### config.mk
export PLATFORM = asap7
export DESIGN_NAME = reg_cmd_ctrl
export DESIGN_NICKNAME = d
export VERILOG_FILES = /design/src/rtl/reg_cmd_pkg.sv /design/src/rtl/reg_cmd_ctrl.sv
export SDC_FILE = /design/constraint.sdc
export NUM_CORES = 1
export LEC_CHECK = 0
export ABC_AREA = 1
export ABC_CLOCK_PERIOD_IN_PS = 180
export BUFFER_PORTS_ARGS = -buffer_cell BUFx4_ASAP7_75t_R
export CORE_AREA = 1 1 7.5 7.7
export CORNER = BC
export CTS_CLUSTER_SIZE = 30
export DETAILED_ROUTE_END_ITERATION = 16
export DIE_AREA = 0 0 8.5 8.7
export PLACE_DENSITY = 0.84
export SYNTH_ARGS = -nofsm -noshare
export SYNTH_HDL_FRONTEND = slang
export SYNTH_SLANG_ARGS = --single-unit
### constraint.sdc
# times in ps, capacitances in fF
create_clock -name CLK -period 180 [get_ports CLK]
set_input_delay 45 -clock CLK [delete_from_list [all_inputs] [get_ports CLK]]
set_output_delay 45 -clock CLK [all_outputs]
set_load 2 [all_outputs]
### src/rtl/reg_cmd_pkg.sv
// -----------------------------------------------------------------------------
// reg_cmd_pkg
// Shared definitions for the UART-to-register-file command controller:
//   - state_t  : controller FSM state encoding
//   - CMD_WR   : command byte that starts a register write (address, data)
//   - CMD_RD   : command byte that starts a register read (address)
//   - ERR_BYTE : byte returned to the host when a read gets no answer
// -----------------------------------------------------------------------------
package reg_cmd_pkg;

   typedef enum logic [2:0] {
      IDLE     = 3'd0,
      WR_ADDR  = 3'd1,
      WR_DATA  = 3'd2,
      RD_ADDR  = 3'd3,
      RD_ISSUE = 3'd4,
      RD_WAIT  = 3'd5,
      TX_SEND  = 3'd6
   } state_t;

   localparam logic [7:0] CMD_WR   = 8'hAA;
   localparam logic [7:0] CMD_RD   = 8'hBB;
   localparam logic [7:0] ERR_BYTE = 8'hEE;

endpackage

### src/rtl/reg_cmd_ctrl.sv
// -----------------------------------------------------------------------------
// reg_cmd_ctrl
// Decodes a byte stream from a UART receiver into register-file accesses.
//   Write: CMD_WR, addr, data  -> addr_en pulse, then WrEn pulse
//   Read : CMD_RD, addr        -> addr_en pulse, RdEn pulse, wait for
//                                 RdData_Valid, return the byte on tx_*
//
// Parameters
//   WIDTH      : data byte / register width
//   ADDR_W     : register-file address width (must be <= WIDTH)
//   RD_TIMEOUT : cycles to wait in RD_WAIT before answering ERR_BYTE
//                (only used when REQ_CMD_TIMEOUT_EN is defined)
//
// Ports
//   CLK, RST      : clock, synchronous active-high reset
//   rx_data/valid : byte strobe from the UART receiver
//   WrEn, RdEn    : register-file write / read strobes (one cycle)
//   addr_en       : address-latch strobe, Address valid with it
//   WrData        : write data, valid with WrEn
//   RrData        : read data, valid with RdData_Valid
//   tx_data/valid : byte offered to the UART transmitter, held until tx_ready
//   rx_drop       : pulse when an rx byte arrives while a read is in flight
//
// Configuration
//   `define REQ_CMD_TIMEOUT_EN adds a read-timeout counter in RD_WAIT.
//   Without it RD_WAIT waits forever and no counter is built.
//
// All outputs are driven straight from registers.
// -----------------------------------------------------------------------------
module reg_cmd_ctrl
   import reg_cmd_pkg::*;
#(
   parameter int WIDTH      = 8,
   parameter int ADDR_W     = 4,
   parameter int RD_TIMEOUT = 15
) (
   input  logic              CLK,
   input  logic              RST,
   input  logic [WIDTH-1:0]  rx_data,
   input  logic              rx_valid,
   output logic              WrEn,
   output logic              RdEn,
   output logic              addr_en,
   output logic [ADDR_W-1:0] Address,
   output logic [WIDTH-1:0]  WrData,
   input  logic [WIDTH-1:0]  RrData,
   input  logic              RdData_Valid,
   output logic [WIDTH-1:0]  tx_data,
   output logic              tx_valid,
   input  logic              tx_ready,
   output logic              rx_drop
);

   // Elaboration-time sanity on the parameter set.
   if (ADDR_W > WIDTH) begin : g_bad_addr_w
      $error("reg_cmd_ctrl: ADDR_W must not exceed WIDTH");
   end
   if (RD_TIMEOUT < 1) begin : g_bad_timeout
      $error("reg_cmd_ctrl: RD_TIMEOUT must be at least 1");
   end

   state_t              state_q;
   logic                wr_en_q;
   logic                rd_en_q;
   logic                addr_en_q;
   logic [ADDR_W-1:0]   address_q;
   logic [WIDTH-1:0]    wr_data_q;
   logic [WIDTH-1:0]    tx_data_q;
   logic                tx_valid_q;
   logic                rx_drop_q;

`ifdef REQ_CMD_TIMEOUT_EN
   localparam int CNT_W = $clog2(RD_TIMEOUT + 1);
   logic [CNT_W-1:0]    tmo_cnt_q;
`endif

   always_ff @(posedge CLK) begin
      if (RST) begin
         state_q    <= IDLE;
         wr_en_q    <= 1'b0;
         rd_en_q    <= 1'b0;
         addr_en_q  <= 1'b0;
         address_q  <= '0;
         wr_data_q  <= '0;
         tx_data_q  <= '0;
         tx_valid_q <= 1'b0;
         rx_drop_q  <= 1'b0;
`ifdef REQ_CMD_TIMEOUT_EN
         tmo_cnt_q  <= '0;
`endif
      end else begin
         // Strobes are single-cycle: cleared every edge unless re-set below.
         wr_en_q   <= 1'b0;
         rd_en_q   <= 1'b0;
         addr_en_q <= 1'b0;
         rx_drop_q <= 1'b0;

         unique case (state_q)
            IDLE: begin
               // Unknown bytes are swallowed without flagging rx_drop.
               if (rx_valid) begin
                  if (rx_data == WIDTH'(CMD_WR))      state_q <= WR_ADDR;
                  else if (rx_data == WIDTH'(CMD_RD)) state_q <= RD_ADDR;
               end
            end

            WR_ADDR: begin
               if (rx_valid) begin
                  // Upper byte bits are dropped, so addresses wrap.
                  address_q <= rx_data[ADDR_W-1:0];
                  addr_en_q <= 1'b1;
                  state_q   <= WR_DATA;
               end
            end

            WR_DATA: begin
               if (rx_valid) begin
                  wr_data_q <= rx_data;
                  wr_en_q   <= 1'b1;
                  state_q   <= IDLE;
               end
            end

            RD_ADDR: begin
               if (rx_valid) begin
                  address_q <= rx_data[ADDR_W-1:0];
                  addr_en_q <= 1'b1;
                  state_q   <= RD_ISSUE;
               end
            end

            RD_ISSUE: begin
               rd_en_q   <= 1'b1;
               rx_drop_q <= rx_valid;
               state_q   <= RD_WAIT;
`ifdef REQ_CMD_TIMEOUT_EN
               tmo_cnt_q <= '0;
`endif
            end

            RD_WAIT: begin
               rx_drop_q <= rx_valid;
               if (RdData_Valid) begin
                  tx_data_q  <= RrData;
                  tx_valid_q <= 1'b1;
                  state_q    <= TX_SEND;
               end
`ifdef REQ_CMD_TIMEOUT_EN
               // Last waiting cycle: answer with the error byte instead.
               else if (tmo_cnt_q == CNT_W'(RD_TIMEOUT - 1)) begin
                  tx_data_q  <= WIDTH'(ERR_BYTE);
                  tx_valid_q <= 1'b1;
                  state_q    <= TX_SEND;
               end else begin
                  tmo_cnt_q  <= tmo_cnt_q + CNT_W'(1);
               end
`endif
            end

            TX_SEND: begin
               rx_drop_q <= rx_valid;
               // tx_data is left untouched so it stays stable while offered.
               if (tx_ready) begin
                  tx_valid_q <= 1'b0;
                  state_q    <= IDLE;
               end
            end

            default: state_q <= IDLE;
         endcase
      end
   end

   assign WrEn     = wr_en_q;
   assign RdEn     = rd_en_q;
   assign addr_en  = addr_en_q;
   assign Address  = address_q;
   assign WrData   = wr_data_q;
   assign tx_data  = tx_data_q;
   assign tx_valid = tx_valid_q;
   assign rx_drop  = rx_drop_q;

endmodule
# After elaboration in Yosys (flattened, before gate mapping)
# Cells that the tools add are included.
# W data, S select, Z words.
# classes
addsub	0
multipliers	0
div	0
n_lt_le_gt_ge	0
n_eq_ne	15
n_shift	0
n_mux	14
n_bitwise	3
n_reduce_logical	12
# ops
cell	n
$mux W3	8
$pmux W3 S7	1
$eq A8 B8 Y1 const B	2
$ne A2 B2 Y1 const B	6
$eq A3 B3 Y1 const B	3
$reduce_or A2 Y1	4
$reduce_and A7 Y1	1
$eq A3 B2 Y1 const B	2
$reduce_and A2 Y1	3
$mux W1	4
$eq A3 B1 Y1 const B	1
$logic_not A3 Y1	1
$ne A3 B3 Y1 const B	1
$not A1 Y1	3
$reduce_and A3 Y1	1
$reduce_or A3 Y1	1
$pmux W1 S2	1
$reduce_bool A2 Y1	1
# totals
ff_bits	28
latchBits	0
mem_bits_rw	0
rom_bits	0
output_inout_bits	25
mem_count	0

# Logic depth before layout (Yosys ltp)
# Gate-level depths: netlist of the first run.
# depth
ltp_word	5
depth_mapped	9
ltp_nobuf	9

# Worst setup path before layout of the first run
# No wires, ideal clock.
# synth_path
kind	register to register
start	register state_q[0]
end	register tx_valid_q, in the netlist tx_valid
arrival_ps	134.0
setup_slack_ps	30.8
stages_incl_launch_ff	7
path_buffers	1
period_less_slack_ps	149.2
cell_sequence	DFFHQNx1 -> BUFx12f -> INVx3 -> AND3x2 -> NAND2x2 -> INVx6 -> OA211x2
# synth_via
elab_chain_cells	3
word_cells_on_any_way	7
# synth_lines
element	line	text
start: declaration	reg_cmd_ctrl.sv:62	state_t state_q;
start signal: assignment	reg_cmd_ctrl.sv:79	state_q <= IDLE;
start signal: assignment	reg_cmd_ctrl.sv:102	if (rx_data == WIDTH'(CMD_WR)) state_q <= WR_ADDR;
start signal: assignment	reg_cmd_ctrl.sv:103	else if (rx_data == WIDTH'(CMD_RD)) state_q <= RD_ADDR;
$eq A3 B3 Y1	reg_cmd_ctrl.sv:98	unique case (state_q)
$ne A2 B2 Y1 (no line) / $reduce_bool A2 Y1 (equally long branches)	--	
$reduce_and A3 Y1 (no line)	--	
end signal: assignment	reg_cmd_ctrl.sv:86	tx_valid_q <= 1'b0;
end signal: assignment	reg_cmd_ctrl.sv:145	tx_valid_q <= 1'b1;
end signal: assignment	reg_cmd_ctrl.sv:164	tx_valid_q <= 1'b0;
end: declaration	reg_cmd_ctrl.sv:69	logic tx_valid_q;
# Several ways; a longest one is shown, not always the timed one.
# A chain may end at the register's enable or synchronous reset.

# Worst setup path after layout of the first run
# layout_path
start	register state_q[1]
end	register wr_data_q[1], in the netlist WrData[1]
# layout_via
elab_chain_cells	2
# layout_lines
element	line	text
$eq A3 B2 Y1	reg_cmd_ctrl.sv:98	
$reduce_and A2 Y1 (no line)	--	
end signal: assignment	reg_cmd_ctrl.sv:118	wr_data_q <= rx_data;
end: declaration	reg_cmd_ctrl.sv:67	logic [WIDTH-1:0] wr_data_q;
# No other way between the ends.

==> results of run 1 <==
==> where the power goes <==
part | leakage, nW | internal (mW) | switching, mW | total (mW)
Clock | 0.217 | 0.0363 | 0.0710 | 0.107
Combinational | 14.4 | 0.0570 | 0.0589 | 0.116
Sequential | 4.62 | 0.248 | 0.00239 | 0.251
Total | 19.2 | 0.341 | 0.132 | 0.474
==> state kept, by name, indices dropped and copies added (netlist names) <==
register  count
WrData        8
tx_data       8
state_q       3
WrEn          1
Address       4
rx_drop       1
addr_en       1
RdEn          1
tx_valid      1
==> worst max-delay path by stage <==
| stage | startpoint | end | slack [ps] | cells past startpoint |
|---|---|---|---|---|
| 2_1_floorplan | state_q[0]$_SDFFE_PP0P_ | tx_valid$_SDFFE_PP0P_ | 31 | 6 |
| 3_3_place_gp | rx_data[1] | state_q[2]$_SDFFE_PP0P_ | 13 | 9 |
| 5_1_grt | state_q[1]$_SDFFE_PP0P_ | WrData[5]$_SDFFE_PP0P_ | 10 | 5 |
| 4_1_cts | state_q[1]$_SDFFE_PP0P_ | WrData[1]$_SDFFE_PP0P_ | 15 | 5 |
| 3_5_place_dp | rx_data[1] | state_q[2]$_SDFFE_PP0P_ | 11 | 9 |
| 6_report | state_q[1]$_SDFFE_PP0P_ | WrData[1]$_SDFFE_PP0P_ | 13 | 5 |
==> through the flow <==
| stage | cells | cell area (sq um) | util | hold WS [ps] | power (mW) |
|---|---|---|---|---|---|
| 3_3_place_gp | 257 | 26.9 | 0.647 | 46.0 | 0.376 |
| 2_1_floorplan | 166 | 21.3 | - | 39.7 | 0.344 |
| 6_report | 261 | 27.3 | 0.655 | 13.8 | 0.474 |
| 3_5_place_dp | 257 | 26.9 | 0.647 | 45.9 | 0.376 |
| 4_1_cts | 261 | 27.3 | 0.655 | 14.8 | 0.475 |
| 5_1_grt | 261 | 27.3 | 0.655 | 13.5 | 0.485 |
==> worst register-to-register path: stages, from the launching register on <==
cell and delay [ps]:
DFFHQNx1 39, BUFx3 22, INVx5 10, AND4x1 43, OA21x2 29, OA21x2 16
==> cell families (layout without fill, tap and decap cells) <==
family                 count (synthesis)  after routing  synth area share
AND/OR/NAND/NOR                       45             45             0.254
flip-flops                            28             28             0.383
AO/OA/AOI/OAI                         45             45             0.224
buffers and inverters                 48             95             0.139
==> cell type report <==
cell class | instances | area, sq um | area share
multi-input cells | 90 | 10.2 | 0.374
flip-flops and latches | 28 | 8.16 | 0.299
repair buffers | 49 | 5.06 | 0.186
inverters | 42 | 2.11 | 0.0775
well taps | 48 | 1.40 | 0.0513
clock buffers | 4 | 0.335 | 0.0123
==> metal layers <==
layer,GRT usage,routed length [um],up-vias
M7,0,0,-
M5,0.0342,23,0
M4,0.0157,27,26
M3,0.119,160,68
M6,0,0,0
M2,0.144,149,737
M1,-,-,609
==> layout by cell type (no fill, tap or decap) <==
| cell | count |
|---|---|
| AND2x2 | 3 |
| AND2x4 | 1 |
| AND3x1 | 3 |
| AND3x2 | 1 |
| AND4x1 | 2 |
| AOI21x1 | 4 |
| BUFx2 | 3 |
| BUFx3 | 2 |
| BUFx4 | 45 |
| BUFx4f | 1 |
| BUFx6f | 2 |
| DFFHQNx1 | 28 |
| INVx1 | 35 |
| INVx2 | 3 |
| INVx3 | 1 |
| INVx5 | 1 |
| INVx6 | 2 |
| NAND2x1 | 11 |
| NAND2x2 | 4 |
| NAND3x2 | 3 |
| NOR2x1 | 5 |
| NOR2x2 | 8 |
| OA211x2 | 5 |
| OA21x2 | 33 |
| OAI21x1 | 3 |
| OR4x1 | 3 |
| OR4x2 | 1 |
==> impl_metrics.yaml, run 1 <==
grt:
  grt_max_degree: 27
  grt_usage: 0.0638
  grt_pass1_wl_um: 599
  grt_pass1_vias: 1409
  grt-ovfl-total: 0
hold_path:
  min_to: "state_q[0]$_SDFFE_PP0P_"
  hold_path.startpoint: "RST"
  hold_path.class: "primary input to flip-flop"
  holdPathStages: 2
setup_path:
  r2r_slack_ps: 13
  cpPeakStageDelay_ps: 42
  r2r-start: "state_q[1]$_SDFFE_PP0P_"
  crit_slowest_cell: "AND4x1"
  required_ps: 210
  crit_fanout: 10
  reg2regPathDepth: 5
  worstPathArrival_ps: 197
  cp_cell_sequence: "BUFx3 -> INVx5 -> AND4x1 -> OA21x2 -> OA21x2"
  r2r_end: "WrData[1]$_SDFFE_PP0P_"
  start_kind: "flip-flop"
  critPathCaptureType: "flip-flop"
  path_delay_family: "simple AND/OR/NAND/NOR gates"
  critical_path_buf_inv_count: 2
  worstSetupPathType: "flip-flop to flip-flop"
  crit_top_cell: "OA21x2"
timing:
  setup_viol: 0
  hold_viol: 0
  fin_tns_setup_ps: 0
  rsz0062_at_grt: "no"
  drv_slew: 0
  fin_worst_skew_ps: 4.05
  period_share: 0.926
  worstMarginPinSlew_ps: 59.7
  maxSlewHeadroom: 0.813
  fin_ws_ps: 13.3
  max_freq_ghz: 6.00
  timing.final.crit_period_ps: 167
cts:
  htree_levels: 1
  holdBufCountCts: 0
  tritoncts: "done"
  cts_buffers: 3
  clkTransAtPathRegs_ps: 35
  root_buffer: "BUFx2"
  clock_sinks: 28
  postCtsSetupRepairBufs: 0
  ctsResizeCount: 0
  clockBufferDepth: 2
  clk_latency_ps: 39
layout:
  area_growth_pct: 27.9
  n_fill_cell: 212
  layout-drive-gt1-share: 0.559
  nets: 235
  num_antenna_cells: 0
detailed_routing:
  drtIter0Drc: 21
  routed_via_density: 5.52
  vias: 1440
  antenna_left: 0
  routedWlPerCell_um: 1.38
  routed_wl_um: 361
  drc: 0
  first_pass_iters: 2
synth:
  syn_area_sq_um: 21.3
  yosysTopAreaCell: "DFFHQNx1"
  synthFlopType: "DFFHQNx1"
  ys_seq_area_frac: 0.383
  avgSynthCellArea_sq_um: 0.128
  synth_most_common_cell: "INVx1"
  synth_seq_cells: 28
  yosysTopAreaCellShare: 0.383
  ys_types: 25
  synth_nets: 187
  async_reset_ff_frac: 0
  synth_commonest_cells: "35 x INVx1, 33 x OA21x2, 28 x DFFHQNx1"
  synth_cells: 166
  yosys-top-cells-area: "DFFHQNx1 38%, OA21x2 16%, INVx1 7.2%, NOR2x2 5.5%, NAND2x1 4.5%"
  ys_warn_count: 1
power_and_ir_drop:
  max-vdd-ir-drop_uv: 3950
  p_leak_nw: 19.2
  powerDensity_nw_per_um2: 17400
floorplanning:
  die_width_um: 8.50
  boundaryPins: 46
  initial_core_util: 0.512
  die_h_um: 8.70
  die_area_sq_um: 74.0
  num_rows: 24
  core-area_sq_um: 41.6
placed_design:
  pre_cts_ws_ps: 10.9
  portBuffers: 45
  hpwl_um: 298
  gp_congestion: 0.496
flow_run:
  max_cap_violations: 0
run_status:
  status: "completed"
(Power assumes the default switching activity.)
==> run 2, diff against run 1 <==
--- a/config.mk
+++ b/config.mk
@@ -6,13 +6,13 @@
 export NUM_CORES = 1
 export LEC_CHECK = 0
 export ABC_AREA = 1
-export ABC_CLOCK_PERIOD_IN_PS = 180
+export ABC_CLOCK_PERIOD_IN_PS = 190
 export BUFFER_PORTS_ARGS = -buffer_cell BUFx4_ASAP7_75t_R
-export CORE_AREA = 1 1 7.5 7.7
+export CORE_AREA = 2 2 8.5 8.7
 export CORNER = BC
 export CTS_CLUSTER_SIZE = 30
 export DETAILED_ROUTE_END_ITERATION = 16
-export DIE_AREA = 0 0 8.5 8.7
+export DIE_AREA = 0 0 10.5 10.7
 export PLACE_DENSITY = 0.84
 export SYNTH_ARGS = -nofsm -noshare
 export SYNTH_HDL_FRONTEND = slang
==> constraint.sdc (replaced) <==
# times in ps, capacitances in fF
create_clock -name CLK -period 190 [get_ports CLK]
set_input_delay 47.5 -clock CLK [delete_from_list [all_inputs] [get_ports CLK]]
set_output_delay 47.5 -clock CLK [all_outputs]
set_load 2 [all_outputs]
==> run 2 against run 1 <==
  * Register-to-register slack improved by 11 ps
  * Core utilization fell by 0.42 points
  * Count of clock-buffer cells in the layout decreased by 1
==> impl_metrics.yaml, run 2 (synthesis results as in run 1) <==
run_status:
  status: "completed"
cts:
  tritoncts: "done"
  clkTransAtPathRegs_ps: 32
  holdBufCountCts: 0
  clk_latency_ps: 37
  htree_levels: 1
  cts_buffers: 3
  root_buffer: "BUFx2"
  clockBufferDepth: 2
  postCtsSetupRepairBufs: 0
  clock_sinks: 28
  ctsResizeCount: 0
timing:
  timing.final.crit_period_ps: 165
  fin_worst_skew_ps: 2.84
  rsz0062_at_grt: "no"
  fin_ws_ps: 24.8
  worstMarginPinSlew_ps: 56.0
  maxSlewHeadroom: 0.825
  period_share: 0.870
  max_freq_ghz: 6.05
  drv_slew: 0
  hold_viol: 0
  setup_viol: 0
  fin_tns_setup_ps: 0
hold_path:
  min_to: "state_q[0]$_SDFFE_PP0P_"
  hold_path.startpoint: "RST"
  hold_path.class: "primary input to flip-flop"
  holdPathStages: 2
layout:
  final_common_cell: "BUFx4"
  layout-drive-gt1-share: 0.557
  n_fill_cell: 217
  layout_common_cells: "45 x BUFx4, 35 x INVx1, 33 x OA21x2"
  area_growth_pct: 27.1
  utilization: 0.651
  nets: 235
  num_antenna_cells: 0
floorplanning:
  die_width_um: 10.5
  die_area_sq_um: 112
  die_h_um: 10.7
  boundaryPins: 46
  initial_core_util: 0.512
  core-area_sq_um: 41.6
  num_rows: 24
setup_path:
  reg2regPathDepth: 4
  worstPathArrival_ps: 195
  worstSetupPathType: "flip-flop to flip-flop"
  r2r_end: "WrData[6]$_SDFFE_PP0P_"
  r2r_slack_ps: 25
  crit_fanout: 10
  start_kind: "flip-flop"
  r2r-start: "state_q[2]$_SDFFE_PP0P_"
  required_ps: 220
  crit_start: "state_q[2]$_SDFFE_PP0P_"
  critPathCaptureType: "flip-flop"
placed_design:
  gp_congestion: 0.526
  hpwl_um: 346
  portBuffers: 45
  pre_cts_ws_ps: 19.3
detailed_routing:
  drtIter0Drc: 25
  vias: 1428
  antenna_left: 0
  drc: 0
  first_pass_iters: 3
  routed_via_density: 5.49
  m2Wirelength_um: 163
  highest_layer: "M5"
  routed_wl_um: 407
  routedWlPerCell_um: 1.57
  wl_m3_um: 180
  wl_m4_um: 34
grt:
  grt_pass1_wl_um: 676
  grt-ovfl-total: 0
  grt_pass1_vias: 1384
  grt_max_degree: 27
  grt_usage: 0.0462
power_and_ir_drop:
  powerDensity_nw_per_um2: 15900
  max-vdd-ir-drop_uv: 3420
  p_leak_nw: 19.1
flow_run:
  max_cap_violations: 0
-- run 2: power breakdown --
part | switching [mW] | internal (mW)
Clock | 0.0630 | 0.0218
Combinational | 0.0549 | 0.0528
Sequential | 0.00354 | 0.235
Total | 0.121 | 0.310
-- run 2: area by class of cell --
type	count	area, sq um	area share
inverter	42	2.11	0.0780
timing repair buffer	49	5.00	0.185
multi-input combinational	90	10.2	0.376
sequential	28	8.16	0.301
clock buffer	3	0.219	0.00807
tap	48	1.40	0.0517
-- run 2: routing by layer --
layer / global-route usage / vias to the layer above
M5: 0.0203 / 0
M2: 0.104 / 727
M7: 0 / -
M1: - / 608
M3: 0.0873 / 68
M6: 0 / 0
M4: 0.0133 / 25
-- run 2: metrics by stage --
step	cells	hold WS [ps]	power, mW	cell area, sq um
2_1_floorplan	166	42.2	0.326	21.3
3_3_place_gp	257	46.0	0.356	26.9
3_5_place_dp	257	46.1	0.356	26.9
4_1_cts	260	17.9	0.434	27.1
5_1_grt	260	16.7	0.444	27.1
6_report	260	18.3	0.431	27.1
-- run 2: worst max-delay path by stage --
stage                              endpoint  cells after the start  slack [ps]
finish               WrData[6]$_SDFFE_PP0P_                      4          25
global route        state_q[2]$_SDFFE_PP0P_                      8          19
CTS                 state_q[2]$_SDFFE_PP0P_                      8          25
detailed placement  state_q[2]$_SDFFE_PP0P_                      9          19
global placement    state_q[2]$_SDFFE_PP0P_                      9          21
floorplan             tx_valid$_SDFFE_PP0P_                      6          41
-- run 2: critical path: stages, from the launching register on --
cell	delay, ps
DFFHQNx1	51
BUFx6f	20
AND4x1	43
OA21x2	25
OA21x2	16
==> run 3, diff against run 2 <==
--- a/config.mk
+++ b/config.mk
@@ -8,12 +8,13 @@
 export ABC_AREA = 1
 export ABC_CLOCK_PERIOD_IN_PS = 190
 export BUFFER_PORTS_ARGS = -buffer_cell BUFx4_ASAP7_75t_R
-export CORE_AREA = 2 2 8.5 8.7
+export CORE_AREA = 2 2 8.9 9.1
 export CORNER = BC
+export CTS_CLUSTER_DIAMETER = 30
 export CTS_CLUSTER_SIZE = 30
 export DETAILED_ROUTE_END_ITERATION = 16
-export DIE_AREA = 0 0 10.5 10.7
-export PLACE_DENSITY = 0.84
+export DIE_AREA = 0 0 10.9 11.1
+export PLACE_DENSITY = 0.77
 export SYNTH_ARGS = -nofsm -noshare
 export SYNTH_HDL_FRONTEND = slang
 export SYNTH_SLANG_ARGS = --single-unit
==> run 3 against run 2 <==
  * Global-route usage is 0.18 points lower
  * Sequential power hardly changed
  * Via count is 0.35% higher
  * Power is 2.0% higher
  * Register-to-register slack worse by 8 ps
  * Clock skew is 0.33 ps lower
  * Maximum frequency is 4.7% lower
  * Critical endpoint is now WrData[2]$_SDFFE_PP0P_
  * Highest routed layer unchanged
==> impl_metrics.yaml, run 3 (synthesis results as in run 1) <==
flow_run:
  max_cap_violations: 0
setup_path:
  worstSetupPathType: "flip-flop to flip-flop"
  crit_slowest_cell: "DFFHQNx1"
  required_ps: 221
  critPathCaptureType: "flip-flop"
  crit_top_cell: "OA21x2"
  crit_fanout: 10
  cpPeakStageDelay_ps: 66
  worstPathArrival_ps: 204
  cp_cell_sequence: "INVx5 -> AND4x1 -> OA21x2 -> OA21x2"
  start_kind: "flip-flop"
detailed_routing:
  vias: 1433
  wl_m3_um: 184
  routed_wl_um: 418
  wl_m4_um: 29
  antenna_left: 0
  highest_layer: "M5"
  routed_via_density: 5.43
  drtIter0Drc: 22
  m2Wirelength_um: 176
  drc: 0
  first_pass_iters: 2
  routedWlPerCell_um: 1.58
power_and_ir_drop:
  max-vdd-ir-drop_uv: 3720
  p_total_uw: 440
  p_leak_nw: 19.1
  powerDensity_nw_per_um2: 16100
cts:
  ctsResizeCount: 0
  cts_buffers: 3
  root_buffer: "BUFx2"
  clockBufferDepth: 2
  holdBufCountCts: 0
  clk_latency_ps: 38
  clock_sinks: 28
  clkTransAtPathRegs_ps: 34
  postCtsSetupRepairBufs: 0
  tritoncts: "done"
  htree_levels: 1
timing:
  max_freq_ghz: 5.77
  rsz0062_at_grt: "no"
  fin_worst_skew_ps: 2.51
  period_share: 0.912
  fin_tns_setup_ps: 0
  worstMarginPinSlew_ps: 65.8
  timing.final.crit_period_ps: 173
  hold_viol: 0
  drv_slew: 0
  maxSlewHeadroom: 0.795
  setup_viol: 0
layout:
  area_growth_pct: 27.8
  final_common_cell: "BUFx4"
  num_antenna_cells: 0
  layout-drive-gt1-share: 0.561
  layout_common_cells: "45 x BUFx4, 35 x INVx1, 33 x OA21x2"
  nets: 236
floorplanning:
  die_h_um: 11.1
  die_area_sq_um: 121
  die_width_um: 10.9
  core-area_sq_um: 45.9
  initial_core_util: 0.464
  boundaryPins: 46
  num_rows: 25
grt:
  grt_pass1_wl_um: 703
  grt_pass1_vias: 1426
  grt-ovfl-total: 0
  grt_usage: 0.0444
  grt_max_degree: 27
run_status:
  status: "completed"
hold_path:
  hold_path.class: "primary input to flip-flop"
placed_design:
  portBuffers: 45
  gp_congestion: 0.500
  hpwl_um: 358
## run 3: changes by cell type in the layout (fill, tap and decap cells not counted)
cell,delta
BUFx3,+2
BUFx6f,-1
INVx3,+1
## run 3: layer usage
layer,global-route usage,up-vias
M4,0.0111,25
M3,0.0819,76
M7,0,-
M1,-,611
M6,0,0
M2,0.100,721
M5,0.0229,0
## run 3: area by class of cell
| class | count | area [sq um] |
|---|---|---|
| Clock buffer | 3 | 0.219 |
| Clock inverter | 1 | 0.0729 |
| Fill cell | 265 | 18.7 |
| Inverter | 42 | 2.11 |
| Multi-Input combinational cell | 90 | 10.2 |
| Sequential cell | 28 | 8.16 |
| Tap cell | 50 | 1.46 |
| Timing Repair Buffer | 50 | 5.03 |
## run 3: power breakdown
part | total (mW) | internal (mW) | switching (mW)
Clock | 0.0932 | 0.0250 | 0.0682
Combinational | 0.107 | 0.0530 | 0.0538
Sequential | 0.240 | 0.235 | 0.00477
Total | 0.440 | 0.313 | 0.127
## run 3: worst paths after layout
path              cells past startpoint                    start                       to  slack [ps]
setup / recovery                      4  state_q[1]$_SDFFE_PP0P_   WrData[2]$_SDFFE_PP0P_          17
hold / removal                        2                      RST  state_q[0]$_SDFFE_PP0P_          17
setup reg to reg                      4  state_q[1]$_SDFFE_PP0P_   WrData[2]$_SDFFE_PP0P_          17
hold reg to reg                       2  tx_data[1]$_SDFFE_PP0P_  tx_data[1]$_SDFFE_PP0P_          47
## run 3: critical path, delay by kind of cell (launching register included)
kind	cells	cell delay [ps]
AO/OA/AOI/OAI	2	40
buffers and inverters	1	13
flip-flops	1	66
AND/OR/NAND/NOR	1	44
## run 3: per-stage QoR
step / util / hold slack [ps] / setup slack, ps / area (sq um) / instances
3_5_place_dp: 0.587 / 45.8 / 15.2 / 27.0 / 260
4_1_cts: 0.593 / 16.6 / 17.4 / 27.3 / 264
2_1_floorplan: - / 42.2 / 40.8 / 21.3 / 166
5_1_grt: 0.593 / 15.9 / 11.0 / 27.3 / 264
6_report: 0.593 / 17.4 / 16.6 / 27.3 / 264
3_3_place_gp: 0.587 / 46.0 / 16.1 / 27.0 / 260
